$ cat src/rtl/key_pkg.sv
// Shared types and 50 MHz default timing constants for the key debouncer.
package key_pkg;

    typedef enum logic [1:0] {
        IDLE       = 2'd0,
        PRESS_FILT = 2'd1,
        PRESSED    = 2'd2,
        REL_FILT   = 2'd3
    } key_state_e;

    localparam int unsigned CNT_W  = 20;
    localparam int unsigned LONG_W = 26;

    // 20 ms debounce window and 1 s long-press hold at 50 MHz, both minus one.
    localparam logic [CNT_W-1:0]  CNT_MAX_DEF  = 20'd999_999;
    localparam logic [LONG_W-1:0] LONG_MAX_DEF = 26'd49_999_999;

endpackage

$ cat src/rtl/key_filter.sv
// Single-key debouncer: 2-flop synchroniser, 4-state filter FSM, registered
// press/release pulses, debounced level and press toggle.
// Optional long-press detector enabled by defining KEY_LONG_PRESS_EN.
module key_filter
    import key_pkg::*;
#(
    parameter logic [CNT_W-1:0]  CNT_MAX  = CNT_MAX_DEF,
    parameter logic [LONG_W-1:0] LONG_MAX = LONG_MAX_DEF
) (
    input  logic sys_clk,
    input  logic rst_n,
    input  logic key_in,
    output logic key_press,
    output logic key_release,
    output logic key_level,
    output logic key_toggle,
    output logic key_long
);

    key_state_e       state_d, state_q;
    logic [CNT_W-1:0] cnt_d, cnt_q;
    logic             sync1_d, sync1_q;
    logic             sync2_d, sync2_q;
    logic             press_d, press_q;
    logic             release_d, release_q;
    logic             level_d, level_q;
    logic             toggle_d, toggle_q;

    // Next-state, counter and output decode for the debounce filter.
    always_comb begin
        sync1_d   = key_in;
        sync2_d   = sync1_q;
        state_d   = state_q;
        cnt_d     = cnt_q;
        press_d   = 1'b0;
        release_d = 1'b0;
        toggle_d  = toggle_q;

        unique case (state_q)
            IDLE: begin
                if (!sync2_q) begin
                    state_d = PRESS_FILT;
                end
            end
            PRESS_FILT: begin
                if (sync2_q) begin
                    state_d = IDLE;
                end else if (cnt_q == CNT_MAX) begin
                    state_d  = PRESSED;
                    press_d  = 1'b1;
                    toggle_d = ~toggle_q;
                end else begin
                    cnt_d = cnt_q + 1'b1;
                end
            end
            PRESSED: begin
                if (sync2_q) begin
                    state_d = REL_FILT;
                end
            end
            REL_FILT: begin
                if (!sync2_q) begin
                    state_d = PRESSED;
                end else if (cnt_q == CNT_MAX) begin
                    state_d   = IDLE;
                    release_d = 1'b1;
                end else begin
                    cnt_d = cnt_q + 1'b1;
                end
            end
            default: state_d = IDLE;
        endcase

        // Every state entry restarts the window, so the counter never wraps.
        if (state_d != state_q) begin
            cnt_d = '0;
        end

        level_d = (state_d == PRESSED) || (state_d == REL_FILT);
    end

    // State, synchroniser and output registers.
    always_ff @(posedge sys_clk) begin
        if (!rst_n) begin
            sync1_q   <= 1'b1;
            sync2_q   <= 1'b1;
            state_q   <= IDLE;
            cnt_q     <= '0;
            press_q   <= 1'b0;
            release_q <= 1'b0;
            level_q   <= 1'b0;
            toggle_q  <= 1'b0;
        end else begin
            sync1_q   <= sync1_d;
            sync2_q   <= sync2_d;
            state_q   <= state_d;
            cnt_q     <= cnt_d;
            press_q   <= press_d;
            release_q <= release_d;
            level_q   <= level_d;
            toggle_q  <= toggle_d;
        end
    end

    assign key_press   = press_q;
    assign key_release = release_q;
    assign key_level   = level_q;
    assign key_toggle  = toggle_q;

`ifdef KEY_LONG_PRESS_EN
    logic [LONG_W-1:0] hold_d, hold_q;
    logic              done_d, done_q;
    logic              long_d, long_q;

    // Hold counter: cleared only on a real press (not a release bounce),
    // saturates at LONG_MAX; the one-shot fires when it is seen saturated.
    always_comb begin
        hold_d = hold_q;
        done_d = done_q;
        long_d = 1'b0;
        if ((state_q == PRESS_FILT) && (state_d == PRESSED)) begin
            hold_d = '0;
            done_d = 1'b0;
        end else if ((state_q == PRESSED) || (state_q == REL_FILT)) begin
            if (hold_q != LONG_MAX) begin
                hold_d = hold_q + 1'b1;
            end else if (!done_q) begin
                long_d = 1'b1;
                done_d = 1'b1;
            end
        end
    end

    // Long-press registers.
    always_ff @(posedge sys_clk) begin
        if (!rst_n) begin
            hold_q <= '0;
            done_q <= 1'b0;
            long_q <= 1'b0;
        end else begin
            hold_q <= hold_d;
            done_q <= done_d;
            long_q <= long_d;
        end
    end

    assign key_long = long_q;
`else
    logic unused_long;
    assign unused_long = ^LONG_MAX;
    assign key_long    = 1'b0;
`endif

endmodule

$ cat src/rtl/key_debounce.sv
// Key bank debouncer: one independent key_filter per key.
// Long-press outputs are active only when KEY_LONG_PRESS_EN is defined.
module key_debounce
    import key_pkg::*;
#(
    parameter int unsigned       KEY_NUM  = 4,
    parameter logic [CNT_W-1:0]  CNT_MAX  = CNT_MAX_DEF,
    parameter logic [LONG_W-1:0] LONG_MAX = LONG_MAX_DEF
) (
    input  logic               sys_clk,
    input  logic               rst_n,
    input  logic [KEY_NUM-1:0] key_in,
    output logic [KEY_NUM-1:0] key_press,
    output logic [KEY_NUM-1:0] key_release,
    output logic [KEY_NUM-1:0] key_level,
    output logic [KEY_NUM-1:0] key_toggle,
    output logic [KEY_NUM-1:0] key_long
);

    for (genvar i = 0; i < KEY_NUM; i++) begin : g_key
        key_filter #(
            .CNT_MAX  (CNT_MAX),
            .LONG_MAX (LONG_MAX)
        ) u_key_filter (
            .sys_clk     (sys_clk),
            .rst_n       (rst_n),
            .key_in      (key_in[i]),
            .key_press   (key_press[i]),
            .key_release (key_release[i]),
            .key_level   (key_level[i]),
            .key_toggle  (key_toggle[i]),
            .key_long    (key_long[i])
        );
    end

endmodule
$ cat config.mk
export PLATFORM = asap7
export DESIGN_NAME = key_debounce
export DESIGN_NICKNAME = d
export VERILOG_FILES = /design/src/rtl/key_pkg.sv /design/src/rtl/key_filter.sv /design/src/rtl/key_debounce.sv
export SDC_FILE = /design/constraint.sdc
export NUM_CORES = 1
export LEC_CHECK = 0
export ABC_CLOCK_PERIOD_IN_PS = 620
export BUFFER_PORTS_ARGS = -buffer_cell BUFx4_ASAP7_75t_R
export CAP_MARGIN = 20
export CORE_ASPECT_RATIO = 0.6
export CORE_MARGIN = 2
export CORE_UTILIZATION = 55
export CORNER = TC
export DETAILED_ROUTE_END_ITERATION = 16
export HOLD_SLACK_MARGIN = 8.0
export PLACE_DENSITY = 0.77
export SLEW_MARGIN = 25
export SYNTH_ARGS = -nofsm -noshare
export SYNTH_HDL_FRONTEND = slang
export SYNTH_SLANG_ARGS = --single-unit
export TNS_END_PERCENT = 100
$ cat constraint.sdc
# times in ps, capacitances in fF
create_clock -name sys_clk -period 620 [get_ports sys_clk]
set_input_delay 31 -clock sys_clk [delete_from_list [all_inputs] [get_ports sys_clk]]
set_output_delay 31 -clock sys_clk [all_outputs]
set_load 2 [all_outputs]
$ cat asap7_excerpts/config.mk
# From asap7/config.mk (excerpt)
# A value set with ?= is a default, which the design's own settings replace.
export DONT_USE_CELLS          = *x1p*_ASAP7* *xp*_ASAP7*
export DONT_USE_CELLS          += SDF* ICG*
export IO_PLACER_H             ?= M4
export IO_PLACER_V             ?= M5
export PLACE_DENSITY ?= 0.60
export MIN_ROUTING_LAYER       ?= M2
export MIN_CLK_ROUTING_LAYER   ?= M4
export MAX_ROUTING_LAYER       ?= M7
$ cat asap7_excerpts/tech.lef
# From asap7/lef/asap7_tech_1x_201209.lef (excerpt)
LAYER M1
  TYPE ROUTING ;
  DIRECTION VERTICAL ;
  PITCH 0.036 ;
  WIDTH 0.018 ;
END M1
LAYER M2
  TYPE ROUTING ;
  DIRECTION HORIZONTAL ;
  WIDTH 0.018 ;
  PITCH 0.045 0.036 ;
END M2
LAYER M3
  TYPE ROUTING ;
  DIRECTION VERTICAL ;
  PITCH 0.036 ;
  WIDTH 0.018 ;
END M3
LAYER M4
  TYPE ROUTING ;
  DIRECTION HORIZONTAL ;
  PITCH 0.048 ;
  WIDTH 0.024 ;
END M4
LAYER M5
  TYPE ROUTING ;
  DIRECTION VERTICAL ;
  PITCH 0.048 ;
  WIDTH 0.024 ;
END M5
LAYER M6
  TYPE ROUTING ;
  DIRECTION HORIZONTAL ;
  PITCH 0.064 ;
  WIDTH 0.032 ;
END M6
LAYER M7
  TYPE ROUTING ;
  DIRECTION VERTICAL ;
  PITCH 0.064 ;
  WIDTH 0.032 ;
  TYPE ROUTING ;
  DIRECTION VERTICAL ;
END M7
# From asap7/lef/asap7sc7p5t_28_R_1x_220121a.lef (excerpt)
SITE asap7sc7p5t
  CLASS CORE ;
  SIZE 0.054 BY 0.270 ;
END asap7sc7p5t
$ cat asap7_excerpts/setRC.tcl
# From asap7/setRC.tcl (excerpt)
# kohm/um and fF/um, for estimates until the routed wires are extracted.
set_layer_rc -layer M2 -resistance 4.62311E-02 -capacitance 1.84542E-01
set_layer_rc -layer M3 -resistance 3.63251E-02 -capacitance 1.53955E-01
set_layer_rc -layer M4 -resistance 2.03083E-02 -capacitance 1.89434E-01
set_layer_rc -layer M5 -resistance 1.93005E-02 -capacitance 1.71593E-01
set_layer_rc -layer M6 -resistance 1.18619E-02 -capacitance 1.76146E-01
set_layer_rc -layer M7 -resistance 1.25311E-02 -capacitance 1.47030E-01
set_wire_rc -signal -resistance 3.23151E-02 -capacitance 1.73323E-01
set_wire_rc -clock -resistance 5.13971E-02 -capacitance 1.44549E-01
$ cat asap7_excerpts/cells.lib
/* Parts of the Liberty data used for synthesis and timing (excerpt, values as in the source).
   Cells: for some kinds of gate, the type with the most instances after synthesis (run 1). Some
   cells of the worst setup path after synthesis (run 1) are included. Delay tables are given for
   some arcs of that path, cut to the rows and columns near its slews and loads. The other tables
   are samples, cut to their first index points. All files have the units and conditions of the
   first. Other cells, attributes and tables are omitted. */
/* asap7/lib/NLDM/asap7sc7p5t_INVBUF_RVT_TT_nldm_220122.lib.gz */
library (asap7sc7p5t_INVBUF_RVT_TT_nldm_211120) {
  delay_model : table_lookup;
  capacitive_load_unit (1,ff);
  leakage_power_unit : "1pW";
  time_unit : "1ps";
  voltage_unit : "1V";
  input_threshold_pct_fall : 50;
  input_threshold_pct_rise : 50;
  nom_temperature : 25;
  nom_voltage : 0.7;
  output_threshold_pct_fall : 50;
  output_threshold_pct_rise : 50;
  slew_lower_threshold_pct_fall : 10;
  slew_lower_threshold_pct_rise : 10;
  slew_upper_threshold_pct_fall : 90;
  slew_upper_threshold_pct_rise : 90;
  operating_conditions (PVT_0P7V_25C) {
    process : 1;
    temperature : 25;
    voltage : 0.7;
  }
  lu_table_template (delay_template_7x7_x1) {
    variable_1 : input_net_transition;
    variable_2 : total_output_net_capacitance;
  }
  cell (BUFx12f_ASAP7_75t_R) {
    area : 0.26244;
    pin (Y) {
      direction : output;
      function : "A";
      timing () {
        related_pin : "A";
        timing_sense : positive_unate;
        timing_type : combinational;
        cell_fall (delay_template_7x7_x1) {
          index_1 ("5, 10, 20");
          index_2 ("5.76, 11.52, 23.04");
          values ( \
            "16.2531, 18.6136, 22.5512", \
            "18.1214, 20.4883, 24.4453", \
            "21.6225, 23.9807, 27.9103" \
          );
        }
      }
    }
    pin (A) {
      direction : input;
      capacitance : 2.34288;
    }
  }
  cell (BUFx6f_ASAP7_75t_R) {
    area : 0.1458;
    pin (Y) {
      direction : output;
      function : "A";
      timing () {
        related_pin : "A";
        timing_sense : positive_unate;
        timing_type : combinational;
        cell_fall (delay_template_7x7_x1) {
          index_1 ("10, 20");
          index_2 ("5.76, 11.52");
          values ( \
            "19.9362, 23.7036", \
            "23.4789, 27.2467" \
          );
        }
      }
    }
    pin (A) {
      direction : input;
      capacitance : 1.20287;
    }
  }
  cell (INVx1_ASAP7_75t_R) {
    area : 0.04374;
    leakage_power () {
      value : 51.1588;
    }
    pin (Y) {
      direction : output;
      function : "!A";
    }
    pin (A) {
      direction : input;
      capacitance : 0.619928;
    }
  }
}
/* asap7/lib/NLDM/asap7sc7p5t_OA_RVT_TT_nldm_211120.lib.gz */
library (asap7sc7p5t_OA_RVT_TT_nldm_211120) {
  lu_table_template (delay_template_7x7_x1) {
    variable_1 : input_net_transition;
    variable_2 : total_output_net_capacitance;
  }
  cell (OAI21x1_ASAP7_75t_R) {
    area : 0.11664;
    pin (Y) {
      direction : output;
      function : "(!A1 * !A2) + (!B)";
      timing () {
        related_pin : "A1";
        timing_sense : negative_unate;
        timing_type : combinational;
        cell_rise (delay_template_7x7_x1) {
          index_1 ("5, 10, 20");
          index_2 ("0.72, 1.44, 2.88");
          values ( \
            "10.3316, 13.1814, 18.8372", \
            "11.8486, 14.727, 20.4185", \
            "14.9952, 18.023, 23.7343" \
          );
        }
      }
    }
    pin (A1) {
      direction : input;
      capacitance : 1.1124;
    }
    pin (A2) {
      direction : input;
      capacitance : 0.952497;
    }
    pin (B) {
      direction : input;
      capacitance : 1.25069;
    }
  }
}
/* asap7/lib/NLDM/asap7sc7p5t_SEQ_RVT_TT_nldm_220123.lib */
library (asap7sc7p5t_SEQ_RVT_TT_nldm_220123) {
  lu_table_template (delay_template_7x7) {
    variable_1 : input_net_transition;
    variable_2 : total_output_net_capacitance;
  }
  power_lut_template (passive_power_template_7x1) {
    variable_1 : input_transition_time;
  }
  cell (DFFHQNx1_ASAP7_75t_R) {
    area : 0.2916;
    leakage_power () {
      value : 229.737;
    }
    pin (QN) {
      direction : output;
      function : "IQN";
      timing () {
        related_pin : "CLK";
        timing_sense : non_unate;
        timing_type : rising_edge;
        cell_fall (delay_template_7x7) {
          index_1 ("5, 10");
          index_2 ("1.44, 2.88, 5.76");
          values ( \
            "50.6291, 58.9449, 71.3712", \
            "52.3665, 60.6831, 73.1098" \
          );
        }
      }
    }
    pin (CLK) {
      direction : input;
      capacitance : 0.474736;
      internal_power () {
        when : "(!D * !QN)";
        fall_power (passive_power_template_7x1) {
          index_1 ("5, 10, 20");
          values ( \
            "0.573837, 0.570405, 0.564506" \
          );
        }
      }
    }
    pin (D) {
      direction : input;
      capacitance : 0.558822;
    }
    ff (IQN,IQNN) {
      clocked_on : "CLK";
      next_state : "!D";
    }
  }
}
/* asap7/lib/NLDM/asap7sc7p5t_SIMPLE_RVT_TT_nldm_211120.lib.gz */
library (asap7sc7p5t_SIMPLE_RVT_TT_nldm_211120) {
  lu_table_template (delay_template_7x7_x1) {
    variable_1 : input_net_transition;
    variable_2 : total_output_net_capacitance;
  }
  cell (AND3x1_ASAP7_75t_R) {
    area : 0.08748;
    leakage_power () {
      value : 100.76;
    }
    pin (Y) {
      direction : output;
      function : "(A * B * C)";
    }
    pin (A) {
      direction : input;
      capacitance : 0.589755;
    }
    pin (B) {
      direction : input;
      capacitance : 0.553015;
    }
    pin (C) {
      direction : input;
      capacitance : 0.55229;
    }
  }
  cell (AND3x2_ASAP7_75t_R) {
    area : 0.10206;
    pin (Y) {
      direction : output;
      function : "(A * B * C)";
      timing () {
        related_pin : "C";
        timing_sense : positive_unate;
        timing_type : combinational;
        cell_rise (delay_template_7x7_x1) {
          index_1 ("5, 10, 20");
          index_2 ("1.44, 2.88, 5.76");
          values ( \
            "28.4728, 32.6831, 39.7317", \
            "29.4697, 33.7003, 40.7189", \
            "31.2282, 35.4503, 42.4822" \
          );
        }
      }
    }
    pin (A) {
      direction : input;
      capacitance : 0.590458;
    }
    pin (B) {
      direction : input;
      capacitance : 0.550805;
    }
    pin (C) {
      direction : input;
      capacitance : 0.584114;
    }
  }
  cell (NAND2x1_ASAP7_75t_R) {
    area : 0.08748;
    leakage_power () {
      value : 91.2355;
    }
    pin (Y) {
      direction : output;
      function : "(!A) + (!B)";
    }
    pin (A) {
      direction : input;
      capacitance : 0.990183;
    }
    pin (B) {
      direction : input;
      capacitance : 0.990331;
    }
  }
  cell (OR3x1_ASAP7_75t_R) {
    area : 0.08748;
    leakage_power () {
      value : 98.7865;
    }
    pin (Y) {
      direction : output;
      function : "(A) + (B) + (C)";
      timing () {
        related_pin : "C";
        timing_sense : positive_unate;
        timing_type : combinational;
        cell_fall (delay_template_7x7_x1) {
          index_1 ("10, 20, 40");
          index_2 ("0.72, 1.44, 2.88");
          values ( \
            "29.074, 32.6708, 38.621", \
            "31.1625, 34.7543, 40.6799", \
            "34.8504, 38.4776, 44.4442" \
          );
        }
      }
    }
    pin (A) {
      direction : input;
      capacitance : 0.591509;
    }
    pin (B) {
      direction : input;
      capacitance : 0.553062;
    }
    pin (C) {
      direction : input;
      capacitance : 0.553348;
    }
  }
}
# The excerpt's cells in the synthesized netlist (run 1)
# synth_cells_by_type
cell_type	n	area_um2
DFFHQNx1	108	31.493
INVx1	73	3.193
AND3x1	50	4.374
NAND2x1	48	4.199
OR3x1	45	3.937
OAI21x1	28	3.266
BUFx6f	8	1.166
BUFx12f	2	0.525
AND3x2	2	0.204
types not in the excerpt (25)	245	26.259
all cells	609	78.615

# Slew, load and delay along the worst setup path after synthesis (run 1)
# No wires, ideal clock.
# synth_launch
kind	register to register
launch_clk_at_ps	0.0
# synth_arcs
cell_type	arc	edges	input_slew_ps	fanout	load_fF	cell_delay_ps
DFFHQNx1	CLK->QN	rise->fall	0.0	4	3.08	58.1
OR4x2	A->Y	fall->fall	36.2	4	2.55	51.8
OR3x1	C->Y	fall->fall	21.4	1	1.20	33.8
BUFx6f	A->Y	fall->fall	15.5	10	8.09	23.4
OR3x1	B->Y	fall->fall	13.9	1	1.20	31.9
BUFx6f	A->Y	fall->fall	16.0	6	6.74	22.7
BUFx12f	A->Y	fall->fall	12.4	10	6.62	19.3
OAI21x1	A1->Y	fall->rise	9.1	1	0.58	11.0
AND3x2	C->Y	rise->rise	15.0	1	0.56	27.8
# synth_capture
arrival_time_ps	279.9
required_time_ps	599.9
slack_ps	320.0

==> qor.txt, run 1 <==
Outcome: finished clean
Layout cell share with drive strength beyond 1: 26.30%
Post-Syn Area per Cell: 0.1291 sq um
Post-CTS Setup Inserts: 0
Routed wire length: 1232 microns
Number of vias in the routed layout: 5034
Die Wd: 19.43 microns
Leading area contributor after synthesis: DFFHQNx1
Crit end category: flop
Unrepaired setup endpoints after global routing: false
CP max-delay cell: DFFHQNx1
Async S/R FF share, synth: 0%
H-tree Lvls: 3
Setup violations, final: 0
Minimum clock period: 361.6 ps
Hold path start: rst_n
Crit share post-route: 58.32%
Power density over cell area: 4144 mW/mm^2
Worst r2r src: g_key[3].u_key_filter.cnt_q[0]
Skew-Pair Late Insertion Delay: 67 ps
FMAX: 2765 MHz
Worst rel slew slack: 61.30%
Min Hold Slack: 11.27 ps
Worst-path clk slew: 32 ps
Final setup margin: 258.4 ps
Pin count of the biggest net entering global routing: 26
# fillers: 662
Max stage delay on crit path: 73 ps
Final Core Density: 59.68%
Pre-CTS setup slack: 268.2 ps
Crit path required time: 685 ps
Post-synth top area share: 40.06%
Setup TNS: 0 ps
Residual DRC: 0
GRT overflow: 0
N_diodes: 0
Vias in the first global route: 4642
Reg2reg end: g_key[3].u_key_filter.cnt_q[7]
Synth unique cells: 34
Synth Warn #: 1
WHS Endpoint: g_key[0].u_key_filter.sync2_q
CTS Sinks: 108
CTS Root Cell: BUFx4
First-pass GRT wire length: 2082 microns
Max FO, Critical Path: 20
Starting Density: 57.53%
Slew Limit Fails: 0
Syn-to-layout area delta: 3.728%
Final Hold Viols: 0
GRT Overall Usage: 5.820%
Die H: 13.26 microns
Gpl congestion: 0.5585
Leakage: 74.36 nW
HPWL after DPL: 914.9 microns
Initial DRC count: 156
Crit-path cells: OR4x2 > OR3x2 > OA31x2 > OA21x2 > OA211x2
Final instance area: 81.55 sq um
Max Root-Sink Buffers: 2
Vias per cell: 7.381
Worst path arrival time: 427 ps
Number of synthesized register bits: 108
Die footprint: 257.7 sq um
Peak supply drop: 1552 uV
Detail Route Antenna Nets: 0
Layout Skew: 5.521 ps
Buffers on Ports: 21
Critical Path Start Type: flop
Seq/Total Area, Yosys: 40.06%
Core area: 136.6 sq um
Worst slew pin tran: 123.9 ps
Hold depth: 3
Cell Area, Synth: 78.62 sq um
Hold/Removal Path Class: in2reg
Reg2Reg Depth: 5
Main synth FF type: DFFHQNx1
Gate Count Post-Synth: 609
# IOs: 26
Row count: 33
Setup Crit Path Kind: reg2reg
CTS Buf Count: 9
DR WL/cell: 1.806 microns
Synth top area cells: DFFHQNx1 (40%), AND3x1 (5.6%), NAND2x1 (5.3%), OR3x1 (5.0%), OA211x2 (4.2%)
Placed instance area: 78.75 sq um
Max-Cap Viols: 0
Detailed Routing Iterations Pass 1: 4
Final-stage net count: 617
R2R setup slack: 258 ps
CTS tree: done
worst max-delay path by stage:
stage / cells after the start / to / slack (ps) / start
floorplan: 8 / g_key[0].u_key_filter.cnt_q[19] / 320 / g_key[0].u_key_filter.cnt_q[0]
global placement: 5 / g_key[3].u_key_filter.cnt_q[7] / 277 / g_key[3].u_key_filter.cnt_q[0]
detailed placement: 5 / g_key[3].u_key_filter.cnt_q[7] / 268 / g_key[3].u_key_filter.cnt_q[0]
CTS: 5 / g_key[3].u_key_filter.cnt_q[7] / 263 / g_key[3].u_key_filter.cnt_q[0]
global route: 5 / g_key[3].u_key_filter.cnt_q[7] / 248 / g_key[3].u_key_filter.cnt_q[0]
finish: 5 / g_key[3].u_key_filter.cnt_q[7] / 258 / g_key[3].u_key_filter.cnt_q[0]
final cells by class:
class                   count  area (sq um)  area share [%]
repair buffers             30         2.799           3.433
tie cells                   4        0.1750          0.2146
clock buffers              13         1.618           1.985
clock inverters             3        0.5249          0.6437
multi-input cells         384         39.76           48.76
well taps                  66         1.925           2.360
inverters                  74         3.251           3.987
flip-flops and latches    108         31.49           38.62
through the flow:
step | power (mW) | std cells
after floorplan | 0.2248 | 612
after global placement | 0.2249 | 657
after detailed placement | 0.2250 | 657
after CTS | 0.3399 | 682
after global routing | 0.3455 | 682
final | 0.3380 | 682
metal layers:
layer / global-route usage [%] / vias to the layer above / routed length, microns
M1: - / 2059 / -
M2: 14.66 / 2701 / 554
M3: 11.00 / 244 / 568
M4: 1.755 / 30 / 97
M5: 0.8105 / 0 / 11
M6: 0 / 0 / 0
M7: 0 / - / 0
worst max-delay path: cells and delay by family (launching register included):
kind            cells  cell delay, ps
compound gates      3             169
simple gates        2             111
flops               1              73
sequential cells by signal, indices dropped and copies added, names as in the netlist:
register and flops:
g_key.u_key_filter.key_release 4, g_key.u_key_filter.sync1_q 4, g_key.u_key_filter.key_toggle 4, g_key.u_key_filter.key_level 3, g_key.u_key_filter.cnt_q 80, g_key.u_key_filter.key_press 4, g_key.u_key_filter.sync2_q 4, g_key.u_key_filter.state_q 5
cell usage in the layout, fill, tap and decap left out:
cell / netlist / routed
DFFHQNx1: 108 / 108
INVx1: 73 / 73
AND3x1: 50 / 50
NAND2x1: 48 / 48
OR3x1: 45 / 45
BUFx4: 0 / 30
OAI21x1: 28 / 28
OA211x2: 28 / 28
OR4x1: 25 / 25
OR2x2: 25 / 25
AO21x1: 24 / 24
NOR2x1: 21 / 21
AND2x2: 21 / 21
BUFx2: 29 / 11
XOR2x2: 10 / 10
AND4x1: 9 / 9
OA21x2: 7 / 7
OA31x2: 6 / 6
XNOR2x2: 6 / 6
NOR3x1: 6 / 6
AO31x2: 6 / 6
OR5x1: 5 / 5
TIELOx1: 1 / 4
AND5x1: 3 / 3
OR4x2: 2 / 2
AOI21x1: 2 / 2
AOI211x1: 2 / 2
AND3x2: 2 / 2
OR3x2: 1 / 1
NAND3x1: 1 / 1
OR2x4: 1 / 1
INVx2: 1 / 1
INVx3: 0 / 1
BUFx4f: 0 / 1
BUFx24: 0 / 1
CKINVDCx6p67: 0 / 1
INVx5: 0 / 1
synth_stat cells, types with 3 or more instances:
library cell and count:
AND5x1 3, OR2x2 25, DFFHQNx1 108, OAI21x1 28, OA211x2 28, AO21x1 24
AND4x1 9, AND3x1 50, AND2x2 21, NAND2x1 48, OA31x2 6, NOR2x1 21
NOR3x1 6, XOR2x2 10, OR5x1 5, BUFx6f 8, OR3x1 45, BUFx3 3
OR4x1 25, INVx1 73, BUFx2 29, AO31x2 6, OA21x2 7, XNOR2x2 6
logic make-up after synthesis:
kind of cell	count (synthesis)	synth area share, %
AO/OA/AOI/OAI	103	16.08
XOR/XNOR	16	3.264
other	1	0.05564
flip-flops	108	40.06
AND/OR/NAND/NOR	265	31.23
buffers and inverters	116	9.310
power breakdown:
group,switching (mW),internal [mW],total (mW)
Combinational,0.00662,0.00391,0.0106
Clock,0.0695,0.0517,0.121
Sequential,0.000989,0.205,0.206
Total,0.0772,0.261,0.338
what timing repair did:
item,CTS,global route
hold buffers,9,0
endpoints found under the setup margin,0,0
endpoints found under the hold margin,17,0
gates resized for setup,0,0
No activity file was read; power rests on OpenSTA's default activity.
==> run 2, diff against run 1 <==
--- a/config.mk
+++ b/config.mk
@@ -5,7 +5,7 @@
 export SDC_FILE = /design/constraint.sdc
 export NUM_CORES = 1
 export LEC_CHECK = 0
-export ABC_CLOCK_PERIOD_IN_PS = 620
+export ABC_CLOCK_PERIOD_IN_PS = 353
 export BUFFER_PORTS_ARGS = -buffer_cell BUFx4_ASAP7_75t_R
 export CAP_MARGIN = 20
 export CORE_ASPECT_RATIO = 0.6
==> constraint.sdc (replaced) <==
# times in ps, capacitances in fF
create_clock -name sys_clk -period 353 [get_ports sys_clk]
set_input_delay 17.65 -clock sys_clk [delete_from_list [all_inputs] [get_ports sys_clk]]
set_output_delay 17.65 -clock sys_clk [all_outputs]
set_load 2 [all_outputs]
==> run 2 against run 1 <==
Utilization up 0.59 points. Via count increased by 1.2%. Count of clock-buffer cells in the layout unchanged. Largest power group unchanged.
==> qor.txt, run 2 (synthesis gave the netlist of run 1 again) <==
Setup TNS: 0 ps (unchanged)
Max-Cap Viols: 0 (unchanged)
Max FO, Critical Path: 15 (-25%)
Die footprint: 257.7 sq um (unchanged)
Hold/Removal Path Class: in2reg
Starting Density: 57.53% (unchanged)
Routed wire length: 1252 microns (+1.6%)
Crit end category: flop
Die H: 13.26 microns (unchanged)
Commonest non-fill, non-tap cell in the layout: DFFHQNx1
Vias in the first global route: 4558 (-1.8%)
Worst path depth: 5 (unchanged)
Max Root-Sink Buffers: 2 (unchanged)
Worst slew pin tran: 122.1 ps (-1.783 ps)
Placed instance area: 79.36 sq um (+0.78%)
CTS Root Cell: BUFx4
N_diodes: 0 (unchanged)
Leakage: 76.29 nW (+2.6%)
Footprint of the multi-input gates: 39.76 sq um (unchanged)
Final Hold Viols: 0 (unchanged)
Unrepaired setup endpoints after global routing: false
Critical Path Start Type: flop
Setup violations, final: 0 (unchanged)
Power density over cell area: 7323 mW/mm^2 (+77%)
Dpl cells: 664 (+1.1%)
Hold depth: 4 (+1)
CTS Buf Count: 9 (unchanged)
# IOs: 26 (unchanged)
Skew-Pair Late Insertion Delay: 68 ps (about the same)
CTS Sinks: 108 (unchanged)
CP top delay family: simple AND/OR/NAND/NOR gates
Setup Crit Path Kind: reg2reg
Detail Route Antenna Nets: 0 (unchanged)
Final non-filler cell total: 693 (+1.6%)
Most frequent cells in the layout: DFFHQNx1 (108), INVx1 (73), AND3x1 (50), NAND2x1 (48), OR3x1 (45)
Residual DRC: 0 (unchanged)
Pin count of the biggest net entering global routing: 23 (-12%)
Peak supply drop: 2905 uV (+87%)
Crit path required time: 407 ps (-278 ps)
Reg2Reg Depth: 5 (unchanged)
GRT Overall Usage: 5.851% (+0.031 points)
Seq. cell area: 31.49 sq um (unchanged)
Gpl congestion: 0.5606 (+0.38%)
Final instance area: 82.35 sq um (+0.98%)
HPWL after DPL: 908 microns (-0.75%)
Layout cell share with drive strength beyond 1: 27.59% (+1.3 points)
Slew Limit Fails: 0 (unchanged)
DR WL/cell: 1.807 microns (about the same)
Initial DRC count: 158 (+1.3%)
Minimum clock period: 320.3 ps (-41.34 ps)
GRT overflow: 0 (unchanged)
Die Wd: 19.43 microns (unchanged)
Worst-path clk slew: 30 ps (-2 ps)
Core area: 136.6 sq um (unchanged)
Cts repair resizes: 0 (unchanged)
Vias per cell: 7.348 (-0.45%)
Number of vias in the routed layout: 5092 (+1.2%)
First-pass GRT wire length: 2098 microns (+0.77%)
Worst rel slew slack: 61.85% (+0.56 points)
Detailed Routing Iterations Pass 1: 4 (unchanged)
Post-CTS Setup Inserts: 0 (unchanged)
Buffers on Ports: 21 (unchanged)
# fillers: 649 (-2.0%)
Regs by FF count: g_key.u_key_filter.cnt_q x80, g_key.u_key_filter.state_q x5
Layout Skew: 6.664 ps (+1.142 ps)
Syn-to-layout area delta: 4.748%
Largest register FFs: 80 (unchanged)
H-tree Lvls: 3 (unchanged)
Max stage delay on crit path: 76 ps (+3 ps)
Worst path arrival time: 374 ps (-53 ps)
Critical Path Most Common Cell: OR3x1
Final-stage net count: 628 (+1.8%)
Crit share post-route: 90.73% (+32 points)
Worst path bufs/invs: 0 (unchanged)
Row count: 33 (unchanged)
Outcome: finished clean
Most flops, register: g_key.u_key_filter.cnt_q
Crit-path cells: OR4x2 > OR3x1 > OR3x1 > OAI21x1 > AND3x2
Hold buffer count at CTS: 11 (+2)
FMAX: 3122 MHz (+13%)
CP max-delay cell: OR3x1
CTS tree: done
==> run 2: worst min-delay path, delay by kind of cell <==
kind	cells	cell delay [ps]
buffers and inverters	3	57
and+or+nand+nor	1	21
==> run 2: final cells by class <==
class	instances	share of cell area, %
tie	4	0.2125
inverter	74	3.948
clock buffer	13	2.125
multi-input combinational	384	48.28
sequential	108	38.24
clock inverter	3	0.3541
timing repair buffer	41	4.497
tap	66	2.337
==> run 2: power breakdown <==
part	switching, mW	leakage, nW	internal [mW]
sequential	0.00180	23.6	0.360
combinational	0.0119	50.0	0.00746
clock	0.122	2.66	0.0992
total	0.136	76.3	0.467
==> run 2: final timing paths <==
kind	from	endpoint	slack (ps)
max	g_key[0].u_key_filter.cnt_q[0]	g_key[0].u_key_filter.cnt_q[19]	33
min	key_in[2]	g_key[2].u_key_filter.sync1_q	12
min reg2reg	g_key[0].u_key_filter.sync1_q	g_key[0].u_key_filter.sync2_q	42
max reg2reg	g_key[0].u_key_filter.cnt_q[0]	g_key[0].u_key_filter.cnt_q[19]	33
==> run 2: routing by layer <==
metal  up-vias  global-route usage [%]  wire [microns]
M1        2081                       -               -
M2        2762                   14.86             570
M3         227                   10.93             582
M4          22                   1.993              89
M5           0                  0.5923              10
M6           0                       0               0
M7           -                       0               0
==> run 2: through the flow <==
stage / hold WS, ps / power (mW) / setup WS [ps] / utilization [%]
floorplan: 27.77 / 0.3948 / 53.01 / -
global placement: 46.00 / 0.3949 / 40.96 / 58.08
detailed placement: 46.33 / 0.3953 / 35.58 / 58.08
CTS: 9.320 / 0.6053 / 36.01 / 60.16
global route: 8.462 / 0.6174 / 26.94 / 60.26
finish: 12.38 / 0.6030 / 32.73 / 60.26
==> run 3, diff against run 2 <==
--- a/config.mk
+++ b/config.mk
@@ -12,9 +12,10 @@
 export CORE_MARGIN = 2
 export CORE_UTILIZATION = 55
 export CORNER = TC
+export CTS_CLUSTER_SIZE = 20
 export DETAILED_ROUTE_END_ITERATION = 16
 export HOLD_SLACK_MARGIN = 8.0
-export PLACE_DENSITY = 0.77
+export PLACE_DENSITY = 0.87
 export SLEW_MARGIN = 25
 export SYNTH_ARGS = -nofsm -noshare
 export SYNTH_HDL_FRONTEND = slang
==> run 3 against run 2 <==
Count of clock-buffer cells in the layout decreased by 4. Sequential power about the same. Largest power group unchanged. Largest cell class unchanged. Critical path depth unchanged. Routed wire length decreased by 1.1%. Register-to-register slack got worse by 13 ps. Critical endpoint unchanged. Setup slack got worse by 13 ps. Via count increased by 1.5%.
==> qor.txt, run 3 (synthesis gave the netlist of run 1 again) <==
M2 Use GR: 14.23% (-0.64 points)
Setup TNS: 0 ps (unchanged)
Syn-to-layout area delta: 4.878%
Worst rel slew slack: 61.90% (about the same)
Busiest layer in global routing: M2
Most frequent cells in the layout: DFFHQNx1 (108), INVx1 (73), AND3x1 (50), NAND2x1 (48), OR3x1 (45)
Worst slew pin tran: 121.9 ps (-0.1377 ps)
Worst path arrival time: 388 ps (+14 ps)
Leakage: 75.67 nW (-0.81%)
Final-stage net count: 631 (+0.48%)
Vias in the first global route: 4755 (+4.3%)
Dpl cells: 665 (+0.15%)
M3 usage: 11.48% (+0.56 points)
H-tree Lvls: 3 (unchanged)
Max FO, Critical Path: 15 (unchanged)
Worst-path clk slew: 33 ps (+3 ps)
Critical Path Source: g_key[0].u_key_filter.cnt_q[0]
Gpl congestion: 0.5727 (+2.2%)
Setup violations, final: 0 (unchanged)
GRT M4 Usage: 1.874% (-0.12 points)
CTS Sinks: 108 (unchanged)
Worst r2r src: g_key[0].u_key_filter.cnt_q[0]
Largest register FFs: 80 (unchanged)
Layout Skew: 5.894 ps (-0.7691 ps)
Die footprint: 257.7 sq um (unchanged)
Cts repair resizes: 0 (unchanged)
# fillers: 662 (+2.0%)
Critical Path Start Type: flop
Layout cell share with drive strength beyond 1: 27.82% (+0.23 points)
Residual DRC: 0 (unchanged)
HPWL after DPL: 907.1 microns (about the same)
FMAX: 3003 MHz (-3.8%)
Buffers on Ports: 21 (unchanged)
Post-CTS Setup Inserts: 0 (unchanged)
Regs by FF count: g_key.u_key_filter.cnt_q x80, g_key.u_key_filter.state_q x5
Crit end category: flop
Number of vias in the routed layout: 5167 (+1.5%)
DR WL/cell: 1.781 microns (-1.4%)
Max-Cap Viols: 0 (unchanged)
CTS Buf Count: 9 (unchanged)
Final Hold Viols: 0 (unchanged)
Core area: 136.6 sq um (unchanged)
Slew Limit Fails: 0 (unchanged)
Pin count of the biggest net entering global routing: 21 (-8.7%)
Unrepaired setup endpoints after global routing: false
Vias per cell: 7.435 (+1.2%)
Detail Route Antenna Nets: 0 (unchanged)
Routed wire length: 1238 microns (-1.1%)
Initial DRC count: 175 (+11%)
Crit share post-route: 94.35% (+3.6 points)
Setup Crit Path Kind: reg2reg
Power density over cell area: 6873 mW/mm^2 (-6.1%)
CTS Root Cell: BUFx4
Hold path start: rst_n
CTS tree: done
Hold/Removal Path Class: in2reg
GRT Overall Usage: 5.895% (+0.045 points)
Final non-filler cell total: 695 (+0.29%)
Crit path required time: 408 ps (about the same)
Die H: 13.26 microns (unchanged)
GRT overflow: 0 (unchanged)
Detailed Routing Iterations Pass 1: 4 (unchanged)
Die Wd: 19.43 microns (unchanged)
Hold buffer count at CTS: 13 (+2)
First-pass GRT wire length: 2128 microns (+1.4%)
Minimum clock period: 333.1 ps (+12.79 ps)
Row count: 33 (unchanged)
Max Root-Sink Buffers: 2 (unchanged)
N_diodes: 0 (unchanged)
Most flops, register: g_key.u_key_filter.cnt_q
Commonest non-fill, non-tap cell in the layout: DFFHQNx1
Peak supply drop: 2405 uV (-17%)
Outcome: finished clean
Starting Density: 57.53% (unchanged)
# IOs: 26 (unchanged)
Skew-Pair Late Insertion Delay: 69 ps (about the same)
[run 3: cell count changes in the layout (fill, tap and decap cells not counted), sizes merged]
cell / previous run / this run
INV: 77 / 78
CKINVDC: 0 / 2
BUF: 54 / 53
[run 3: stage by stage]
| stage | worst slack, ps | area, sq um | hold slack (ps) | utilization [%] | power, mW |
|---|---|---|---|---|---|
| 2_1_floorplan | 53.01 | 78.75 | 27.77 | - | 0.3948 |
| 3_3_place_gp | 30.77 | 79.45 | 46.18 | 58.14 | 0.3951 |
| 3_5_place_dp | 23.30 | 79.45 | 47.05 | 58.14 | 0.3954 |
| 4_1_cts | 22.34 | 82.30 | 8.526 | 60.23 | 0.5677 |
| 5_1_grt | 7.640 | 82.45 | 18.09 | 60.34 | 0.5800 |
| 6_report | 19.94 | 82.45 | 19.87 | 60.34 | 0.5667 |
[run 3: path summary, 6_finish.rpt]
| kind | endpoint | slack [ps] | cells past startpoint |
|---|---|---|---|
| setup reg to reg | g_key[0].u_key_filter.cnt_q[19] | 20 | 5 |
| setup / recovery | g_key[0].u_key_filter.cnt_q[19] | 20 | 5 |
| hold / removal | g_key[1].u_key_filter.key_release | 20 | 4 |
| hold reg to reg | g_key[2].u_key_filter.sync2_q | 44 | 1 |
[run 3: power breakdown]
part / total [mW] / switching (mW) / internal, mW
clock network: 0.185 / 0.128 / 0.0569
logic: 0.0200 / 0.0119 / 0.00797
registers: 0.362 / 0.00176 / 0.360
total: 0.567 / 0.142 / 0.425
[run 3: worst max-delay path: stages, from the launching register on]
cell and delay, ps:
DFFHQNx1 71, OR4x2 55, OR3x1 54, OR3x1 80
OAI21x1 27, AND3x2 31
[run 3: final cells by class]
cell class	instances	area, sq um	area share (%)
well taps	66	1.925	2.334
inverters	74	3.251	3.943
repair buffers	44	3.937	4.775
multi-input cells	384	39.76	48.22
clock buffers	9	0.9185	1.114
tie cells	4	0.1750	0.2122
clock inverters	6	0.9914	1.202
flip-flops and latches	108	31.49	38.20
[run 3: layer usage]
layer | routed length [microns] | vias to the layer above
M5 | 18 | 0
M1 | - | 2086
M3 | 595 | 270
M2 | 530 | 2782
M7 | 0 | -
M6 | 0 | 0
M4 | 94 | 29
